`config.mk`:
```
export PLATFORM = ihp-sg13g2
export DESIGN_NAME = serial_sub_n
export DESIGN_NICKNAME = d
export VERILOG_FILES = /design/src/rtl/serial_sub_n.sv
export SDC_FILE = /design/constraint.sdc
export NUM_CORES = 1
export LEC_CHECK = 0
export ABC_AREA = 1
export BUFFER_PORTS_ARGS = -buffer_cell sg13g2_buf_2
export CAP_MARGIN = 20
export CORE_MARGIN = 24
export CORE_UTILIZATION = 54
export DETAILED_ROUTE_END_ITERATION = 6
export PLACE_DENSITY_LB_ADDON = 0.12
export SLEW_MARGIN = 5
export SYNTH_ARGS = -nofsm -noshare
export SYNTH_HDL_FRONTEND = slang
export SYNTH_SLANG_ARGS = --single-unit
```
`constraint.sdc`:
```
create_clock -name clk -period 1.55 [get_ports clk]
set_input_delay 0.155 -clock clk [delete_from_list [all_inputs] [get_ports clk]]
set_output_delay 0.155 -clock clk [all_outputs]
set_load 0.1 [all_outputs]
```
`src/rtl/serial_sub_n.sv`:
```
// serial_sub_n: multi-cycle subtractor computing a - b - bin DIGIT bits per clock, LSB first
module serial_sub_n #(
    parameter int WIDTH = 16,
    parameter int DIGIT = 4
) (
    input  logic             clk,
    input  logic             rst_n,
    input  logic             start,
    input  logic [WIDTH-1:0] a,
    input  logic [WIDTH-1:0] b,
    input  logic             bin,
    output logic             busy,
    output logic             done,
    output logic [WIDTH-1:0] diff,
    output logic             bout,
    output logic             ovf
);
    localparam int N  = WIDTH / DIGIT;
    localparam int CW = (N > 1) ? $clog2(N) : 1;

    typedef enum logic [1:0] {IDLE, RUN, DONE} state_t;

    state_t           r_state;
    state_t           w_next;
    logic [WIDTH-1:0] r_a;
    logic [WIDTH-1:0] r_b;
    logic [WIDTH-1:0] r_diff;
    logic             r_brw;
    logic             r_bout;
    logic             r_ovf;
    logic [CW-1:0]    r_cnt;
    logic [WIDTH-1:0] w_a_sh;
    logic [WIDTH-1:0] w_b_sh;
    logic [DIGIT-1:0] w_a_dig;
    logic [DIGIT-1:0] w_b_dig;
    logic [DIGIT-1:0] w_d;
    logic             w_brw;
    logic             w_msb_brw;
    logic             w_last;
    logic             w_accept;

    // Current digit slice, its difference, and the borrow that entered its top bit (a^b^d recovers it)
    always_comb begin
        w_a_sh    = r_a >> (int'(r_cnt) * DIGIT);
        w_b_sh    = r_b >> (int'(r_cnt) * DIGIT);
        w_a_dig   = w_a_sh[DIGIT-1:0];
        w_b_dig   = w_b_sh[DIGIT-1:0];
        {w_brw, w_d} = {1'b0, w_a_dig} - {1'b0, w_b_dig} - {{DIGIT{1'b0}}, r_brw};
        w_msb_brw = w_a_dig[DIGIT-1] ^ w_b_dig[DIGIT-1] ^ w_d[DIGIT-1];
        w_last    = (r_cnt == CW'(N - 1));
        w_accept  = start && (r_state != RUN);
    end

    // Next state: RUN until the last digit, one DONE cycle, start accepted from IDLE or DONE
    always_comb begin
        w_next = r_state;
        w_next = (r_state == RUN) ? (w_last ? DONE : RUN) : (start ? RUN : IDLE);
    end

    // State register
    always_ff @(posedge clk or negedge rst_n) begin
        if (!rst_n) r_state <= IDLE;
        else        r_state <= w_next;
    end

    // Operand latch on accept, then one digit of the result per RUN cycle
    always_ff @(posedge clk or negedge rst_n) begin
        if (!rst_n) begin
            r_a    <= '0;
            r_b    <= '0;
            r_brw  <= 1'b0;
            r_cnt  <= '0;
            r_diff <= '0;
            r_bout <= 1'b0;
            r_ovf  <= 1'b0;
        end else if (w_accept) begin
            r_a   <= a;
            r_b   <= b;
            r_brw <= bin;
            r_cnt <= '0;
        end else if (r_state == RUN) begin
            r_diff[int'(r_cnt) * DIGIT +: DIGIT] <= w_d;
            r_brw <= w_brw;
            r_cnt <= w_last ? '0 : r_cnt + 1'b1;
            if (w_last) begin
                r_bout <= w_brw;
                r_ovf  <= w_brw ^ w_msb_brw;
            end
        end
    end

    assign busy = (r_state == RUN);
    assign done = (r_state == DONE);
    assign diff = r_diff;
    assign bout = r_bout;
    assign ovf  = r_ovf;
endmodule

```
==> results.sh, run 1 <==
export IMPL_status="finished clean"
export IMPL_hold_viol=0
export IMPL_root_buffer="buf_4"
export IMPL_num_vias=1761
export IMPL_clkTransAtPathRegs_ps=50
export IMPL_tightest_slew_ps=366
export IMPL_area_growth_pct=14.8
export IMPL_postCtsSetupBuffers=0
export IMPL_rows=23
export IMPL_cts_tree="done"
export IMPL_syn_cell_area_mm2=0.00454
export IMPL_syn_nets=266
export IMPL_drt_metal2_wl_um=3940
export IMPL_cts_buffers=9
export IMPL_reg2reg_depth=14
export IMPL_postRouteAntennaNets=0
export IMPL_synth_cells=230
export IMPL_initialDrtViolationCount=126
export IMPL_grt_overflow=0
export IMPL_whs_ps=98.3
export IMPL_io_pin_count=56
export IMPL_wl_per_cell_um=25.3
export IMPL_cp_end_kind="flip-flop"
export IMPL_cts_buffer_depth=2
export IMPL_min_to="r_b[4]"
export IMPL_rr_endpoint="bout"
export IMPL_drc_errors=0
export IMPL_crit_path_start="r_cnt[0]"
export IMPL_grt_pass1_vias=1911
export IMPL_core_region_area_mm2=0.00793
export IMPL_dp_final_hpwl_um=6400
export IMPL_r2r_start="r_cnt[0]"
export IMPL_gr_usage_all_layers=0.0572
export IMPL_yosysSeqAreaShare=0.594
export IMPL_timing_final_crit_share=0.873
export IMPL_ys_warn_count=1
export IMPL_avgSynthCellArea_um2=19.7
export IMPL_synth_cell_types=24
export IMPL_drv_cap=0
export IMPL_start_util=0.572
export IMPL_dieArea_mm2=0.0195
export IMPL_die_y_um=140
export IMPL_drv_fanout=0
export IMPL_fin_crit_ps=1350
export IMPL_h_tree_depth=3
export IMPL_nFillCells=391
export IMPL_whs_path_depth=3
export IMPL_hp_start="b[4]"
export IMPL_vias_per_cell=5.77
export IMPL_clock_sinks=55
export IMPL_final_core_util=0.657
export IMPL_grt_max_degree=9
export IMPL_clk_latency_ps=230
export IMPL_ff2ff_setup_slack_ps=200
export IMPL_routed_wl_um=7700
export IMPL_relSlewSlack=0.854
export IMPL_path_max_fanout=7
export IMPL_setup_viol=0
export IMPL_final_common_cell="buf_2"
export IMPL_final_cell_mix="buf_2, dfrbpq_1, nor2_1"
export IMPL_dpl_cell_area_mm2=0.00507
export IMPL_fmax_ghz=0.739
export IMPL_fin_area_mm2=0.00521
export IMPL_ys_ff_latch=55
export IMPL_criticalPathCategory="reg2reg"
export IMPL_maxSlewViolCount=0
export IMPL_hp_class="in2reg"
export IMPL_drive_above_1_share=0.308
export IMPL_route_metal3_wl_um=3620
export IMPL_crit_arrival_ps=1470
export IMPL_fin_tns_setup_ps=0
export IMPL_grt_pass1_wl_um=12200
export IMPL_place_gp_congestion=0.500
export IMPL_grt_setup_unrepaired="no"
export IMPL_antenna_cells=0
export IMPL_dr_max_layer_used="Metal4"
export IMPL_skew_ps=4.43
export IMPL_critPathLaunchType="flip-flop"
export IMPL_cp_required_ps=1670
export IMPL_die_w_um=140
export IMPL_antenna_found_initial=0
export IMPL_io_buffers=55
export IMPL_taps=0
export IMPL_metal4WireLength_um=147
export IMPL_dr_pass1_iters=4
export IMPL_nets=342
==> flip-flops by register name, indices dropped and copies added, names as in the netlist <==
register and count:
diff 16, r_cnt 2, bout 1, r_state 2, r_brw 1, r_a 16, r_b 16, ovf 1
==> worst max-delay path by stage <==
stage | endpoint | depth (start not counted)
after floorplan | diff[11] | 7
after global placement | diff[10] | 8
after detailed placement | diff[6] | 8
after CTS | diff[10] | 8
after global routing | diff[11] | 10
final | bout | 14
==> critical path, stage by stage, from the launching register on <==
cell	delay (ps)
dfrbpq_1	290
nand2_2	140
nor2_2	70
nor2_1	50
nand2_2	50
nand2_2	60
a21oi_2	100
nand2_2	70
a21oi_2	90
nand2_2	80
nand2_2	50
nand2_2	60
nand2_2	60
nand2_2	40
nand2_1	40
==> through the flow <==
step | setup slack [ps] | std cells
global placement | 182 | 295
detailed placement | 145 | 295
global route | 51.2 | 305
floorplan | 234 | 230
CTS | 145 | 305
finish | 197 | 305
==> timing repair <==
item	4_1_cts	5_1_grt
hold buffers	0	0
endpoints found under the setup margin	0	4
resized for setup	0	1
==> Yosys cell counts <==
cell / count / area share
buf_2: 1 / 0.0020
dfrbpq_1: 55 / 0.59
a21oi_2: 6 / 0.019
nor2b_1: 3 / 0.0060
inv_1: 11 / 0.013
buf_1: 4 / 0.0064
a221oi_1: 1 / 0.0032
a21oi_1: 19 / 0.038
or3_1: 1 / 0.0028
inv_8: 1 / 0.0040
xor2_1: 1 / 0.0032
nand2_1: 26 / 0.042
nor2_1: 28 / 0.045
xnor2_1: 3 / 0.0096
nand3_1: 6 / 0.012
inv_2: 2 / 0.0032
o21ai_1: 5 / 0.010
nor2_2: 6 / 0.014
a22oi_1: 7 / 0.017
buf_16: 1 / 0.010
nor3_1: 1 / 0.0020
nand2b_1: 1 / 0.0020
nand2_2: 14 / 0.034
mux2_1: 27 / 0.11
==> routing by layer <==
layer	global-route usage	up-vias
Metal1	-	964
Metal2	0.135	779
Metal3	0.0969	18
Metal4	0.000947	0
Metal5	0	-
==> cell type report <==
cell class,count,area [µm²],area share
flip-flops and latches,55,2700,0.518
multi-input cells,155,1670,0.320
repair buffers,71,615,0.118
clock buffers,9,131,0.0251
inverters,14,92.5,0.0178
clock inverters,1,5.44,0.00105
==> cell families (layout without fill, tap and decap cells) <==
group                  count (synthesis)  in the layout  synth area share
multiplexers                          27             27             0.108
flip-flops                            55             55             0.594
buffers and inverters                 20             95            0.0388
AO/OA/AOI/OAI                         38             38            0.0871
XOR/XNOR                               4              4            0.0128
AND/OR/NAND/NOR                       86             86             0.159
Power of run 1 is not shown: default switching activity piles up to over one toggle a cycle in this logic, so the estimate is an artifact.
==> inputs of run 2 (changes only) <==
--- a/config.mk
+++ b/config.mk
@@ -8,6 +8,7 @@
 export ABC_AREA = 1
 export BUFFER_PORTS_ARGS = -buffer_cell sg13g2_buf_2
 export CAP_MARGIN = 20
+export CORE_ASPECT_RATIO = 1.5
 export CORE_MARGIN = 24
 export CORE_UTILIZATION = 54
 export DETAILED_ROUTE_END_ITERATION = 6
==> results.sh, run 2 (synthesized netlist as in run 1, its figures left out) <==
export IMPL_status="finished clean"
export IMPL_grt_pass1_vias=1965
export IMPL_relSlewSlack=0.869
export IMPL_cts_tree="done"
export IMPL_cp_end_kind="flip-flop"
export IMPL_postCtsSetupBuffers=0
export IMPL_criticalPathCategory="reg2reg"
export IMPL_vias_per_cell=5.79
export IMPL_root_buffer="buf_4"
export IMPL_die_y_um=160
export IMPL_drt_metal2_wl_um=4600
export IMPL_io_buffers=55
export IMPL_antenna_found_initial=0
export IMPL_hp_class="in2reg"
export IMPL_metal4WireLength_um=133
export IMPL_ff_latch_area_mm2=0.00270
export IMPL_die_w_um=123
export IMPL_place_gp_congestion=0.502
export IMPL_wl_per_cell_um=26.3
export IMPL_core_region_area_mm2=0.00816
export IMPL_dp_final_hpwl_um=6730
export IMPL_nFillCells=424
export IMPL_dr_pass1_iters=4
export IMPL_setup_viol=0
export IMPL_fin_crit_ps=1360
export IMPL_cts_buffer_depth=2
export IMPL_area_growth_pct=15.3
export IMPL_grt_pass1_wl_um=12900
export IMPL_routed_wl_um=8100
export IMPL_hold_viol=0
export IMPL_cts_buffers=9
export IMPL_drc_errors=0
export IMPL_multi_input_area_mm2=0.00167
export IMPL_cp_required_ps=1660
export IMPL_route_metal3_wl_um=3360
export IMPL_skew_ps=5.49
export IMPL_grt_overflow=0
export IMPL_drv_fanout=0
export IMPL_initialDrtViolationCount=116
export IMPL_nets=345
export IMPL_postRouteAntennaNets=0
export IMPL_fin_tns_setup_ps=0
export IMPL_gr_usage_all_layers=0.0593
export IMPL_fmax_ghz=0.736
export IMPL_crit_path_cell_trace="nor2_2 > nand2_1 > o21ai_1 > a221oi_1 > or3_1 > nand2_1 > inv_1 > nand3_1 > nand2_2 > a21oi_2"
export IMPL_cts_hold_buf=0
export IMPL_final_common_cell="buf_2"
export IMPL_critPathLaunchType="flip-flop"
export IMPL_dieArea_mm2=0.0197
export IMPL_crit_arrival_ps=1470
export IMPL_grt_max_degree=9
export IMPL_taps=0
export IMPL_h_tree_depth=3
export IMPL_rows=29
export IMPL_final_cell_mix="buf_2, dfrbpq_1, nor2_1"
export IMPL_path_max_fanout=8
export IMPL_timing_final_crit_share=0.877
export IMPL_cts_resized=0
export IMPL_clkTransAtPathRegs_ps=50
export IMPL_maxSlewViolCount=0
export IMPL_num_vias=1782
export IMPL_start_util=0.556
export IMPL_slowest_stage="dfrbpq_2"
export IMPL_slowest_delay_ps=270
export IMPL_tightest_slew_ps=328
export IMPL_io_pin_count=56
export IMPL_clk_latency_ps=230
export IMPL_grt_setup_unrepaired="no"
export IMPL_clock_sinks=55
export IMPL_cpMostUsedCell="nand2_1"
export IMPL_drive_above_1_share=0.312
export IMPL_antenna_cells=0
export IMPL_drv_cap=0
-- run 2: cell count changes in the layout (fill, tap and decap cells not counted), sizes merged --
cell  change
buf       +3
-- run 2: layer usage --
metal	global-route usage	share of wire	vias up
Metal5	0	0	-
Metal4	0.000935	0.016	0
Metal3	0.0860	0.41	20
Metal2	0.159	0.57	792
Metal1	-	-	970
-- run 2: worst paths after layout --
kind	start	endpoint	slack [ps]	cells after the start
worst max-delay path	r_cnt[1]	diff[7]	190	10
worst min-delay path	b[4]	r_b[4]	100	3
worst max register to register	r_cnt[1]	diff[7]	190	10
worst min register to register	bout	bout	300	2
max in group asynchronous	rst_n	r_b[8]	950	3
min in group asynchronous	rst_n	r_a[10]	130	1
-- run 2: critical path, delay by kind of cell, from the launching register on --
family | cells | cell delay (ps)
and+or+nand+nor | 6 | 640
DFF | 1 | 270
buffers and inverters | 1 | 60
AOI/OAI and AO/OA | 3 | 270
-- run 2: through the flow --
step | hold WS (ps) | cells | setup slack, ps | util | area [µm²]
floorplan | 252 | 230 | 234 | - | 4540
global placement | 284 | 298 | 135 | 0.624 | 5090
detailed placement | 291 | 298 | 94.3 | 0.624 | 5090
CTS | 84.0 | 308 | 91.4 | 0.641 | 5230
global route | 78.0 | 308 | 69.6 | 0.641 | 5230
finish | 97.4 | 308 | 191 | 0.641 | 5230
-- run 2: area by class of cell --
| cell class | instances | area share |
|---|---|---|
| Inverter | 14 | 0.0177 |
| Timing Repair Buffer | 74 | 0.122 |
| Sequential cell | 55 | 0.516 |
| Multi-Input combinational cell | 155 | 0.318 |
| Clock buffer | 9 | 0.0250 |
| Clock inverter | 1 | 0.00104 |
Power of run 2 is left out for the same reason.
==> inputs of run 3 (changes only) <==
--- a/config.mk
+++ b/config.mk
@@ -6,13 +6,15 @@
 export NUM_CORES = 1
 export LEC_CHECK = 0
 export ABC_AREA = 1
-export BUFFER_PORTS_ARGS = -buffer_cell sg13g2_buf_2
 export CAP_MARGIN = 20
 export CORE_ASPECT_RATIO = 1.5
 export CORE_MARGIN = 24
-export CORE_UTILIZATION = 54
+export CORE_UTILIZATION = 61
 export DETAILED_ROUTE_END_ITERATION = 6
+export DONT_BUFFER_PORTS = 1
+export GPL_TIMING_DRIVEN = 0
 export PLACE_DENSITY_LB_ADDON = 0.12
+export SKIP_CTS_REPAIR_TIMING = 1
 export SLEW_MARGIN = 5
 export SYNTH_ARGS = -nofsm -noshare
 export SYNTH_HDL_FRONTEND = slang
==> results.sh, run 3 (synthesized netlist as in run 1, its figures left out) <==
export IMPL_status="finished clean"
export IMPL_grt_util_metal3=0.0923
export IMPL_maxSlewViolCount=0
export IMPL_start_util=0.634
export IMPL_core_region_area_mm2=0.00715
export IMPL_cts_buffer_depth=2
export IMPL_final_core_util=0.660
export IMPL_drv_cap=0
export IMPL_skew_ps=3.52
export IMPL_nets=283
export IMPL_routed_wl_um=8210
export IMPL_gr_usage_all_layers=0.0664
export IMPL_hp_class="in2async"
export IMPL_io_pin_count=56
export IMPL_timing_critical_path_buf_inv=1
export IMPL_whs_ps=17.5
export IMPL_postRouteAntennaNets=0
export IMPL_place_gp_congestion=0.545
export IMPL_num_vias=1646
export IMPL_cp_required_ps=1660
export IMPL_io_buffers=0
export IMPL_grt_pass1_vias=1721
export IMPL_die_y_um=154
export IMPL_rows=27
export IMPL_critPathTopFamily="simple AND/OR/NAND/NOR gates"
export IMPL_fin_crit_ps=1460
export IMPL_h_tree_depth=3
export IMPL_cpMostUsedCell="nand2_1"
export IMPL_root_buffer="buf_4"
export IMPL_tightest_slew_ps=862
export IMPL_drv_fanout=0
export IMPL_metal2_usage=0.184
export IMPL_relSlewSlack=0.656
export IMPL_path_max_fanout=8
export IMPL_drc_errors=0
export IMPL_grt_busiest_layer="Metal2"
export IMPL_fmax_ghz=0.685
export IMPL_vias_per_cell=6.69
export IMPL_hold_viol=0
export IMPL_antenna_found_initial=0
export IMPL_drive_above_1_share=0.171
export IMPL_crit_arrival_ps=1570
export IMPL_final_common_cell="dfrbpq_1"
export IMPL_initialDrtViolationCount=110
export IMPL_reg2reg_depth=10
export IMPL_clk_latency_ps=240
export IMPL_grt_setup_unrepaired="no"
export IMPL_criticalPathCategory="reg2reg"
export IMPL_wl_per_cell_um=33.4
export IMPL_taps=0
export IMPL_clkTransAtPathRegs_ps=50
export IMPL_cts_tree="done"
export IMPL_critPathLaunchType="flip-flop"
export IMPL_clock_sinks=55
export IMPL_grtUsagemetal4=0
export IMPL_grt_pass1_wl_um=12800
export IMPL_setup_viol=0
export IMPL_ff2ff_setup_slack_ps=90
export IMPL_dr_pass1_iters=4
export IMPL_slowest_stage="dfrbpq_1"
export IMPL_die_w_um=118
export IMPL_final_cell_mix="dfrbpq_1, nor2_1, mux2_1"
export IMPL_grt_max_degree=56
export IMPL_dieArea_mm2=0.0182
export IMPL_timing_final_crit_share=0.942
export IMPL_slowest_delay_ps=300
export IMPL_antenna_cells=0
export IMPL_nFillCells=334
export IMPL_r2r_start="r_cnt[0]"
export IMPL_dp_final_hpwl_um=6560
export IMPL_grt_overflow=0
export IMPL_cp_end_kind="flip-flop"
export IMPL_crit_path_start="r_cnt[0]"
export IMPL_area_growth_pct=4.04
export IMPL_cts_buffers=9
export IMPL_crit_path_cell_trace="nor2_2 > nand2_1 > o21ai_1 > a221oi_1 > or3_1 > nand2_1 > inv_1 > nand3_1 > nand2_2 > a21oi_2"
export IMPL_rr_endpoint="diff[11]"
## run 3: cell types whose count changed in the layout (fill, tap and decap cells not counted), sizes merged
cell and delta:
buf -62
## run 3: per-stage QoR
stage	cell area, µm²	TNS [ps]	cells	setup WS [ps]
CTS	4710	-14.3	245	-10.7
global placement	4540	0	230	52.0
finish	4720	0	246	89.6
floorplan	4540	0	230	234
global route	4720	0	246	6.82
detailed placement	4570	0	235	23.8
## run 3: layout make-up
class                      instances  area, µm²  share of cell area
inverter                          14       94.3              0.0200
clock buffer                       9        131              0.0277
timing repair buffer               6       45.4             0.00961
multi-input combinational        155       1670               0.353
sequential                        55       2690               0.571
clock inverter                     1       5.44             0.00115
buffer                             6       83.5              0.0177
## run 3: worst register-to-register path, delay by kind of cell (launching register included)
| family | cells | stage delay (ps) |
|---|---|---|
| AND/OR/NAND/NOR | 6 | 720 |
| buffers and inverters | 1 | 50 |
| flip-flops | 1 | 300 |
| AO/OA/AOI/OAI | 3 | 280 |
## run 3: worst max-delay path by stage
stage,to,slack (ps),depth (start not counted)
2_1_floorplan,diff[11],230,7
3_3_place_gp,diff[11],50,7
3_5_place_dp,diff[0],20,7
4_1_cts,diff[11],-10,7
5_1_grt,r_b[4],7,9
6_report,diff[11],90,10
## run 3: per-layer routing
| layer | vias up | wire length (µm) |
|---|---|---|
| Metal4 | 0 | 181 |
| Metal1 | 854 | - |
| Metal2 | 758 | 4680 |
| Metal5 | - | 0 |
| Metal3 | 34 | 3350 |
Power of run 3 is left out for the same reason.
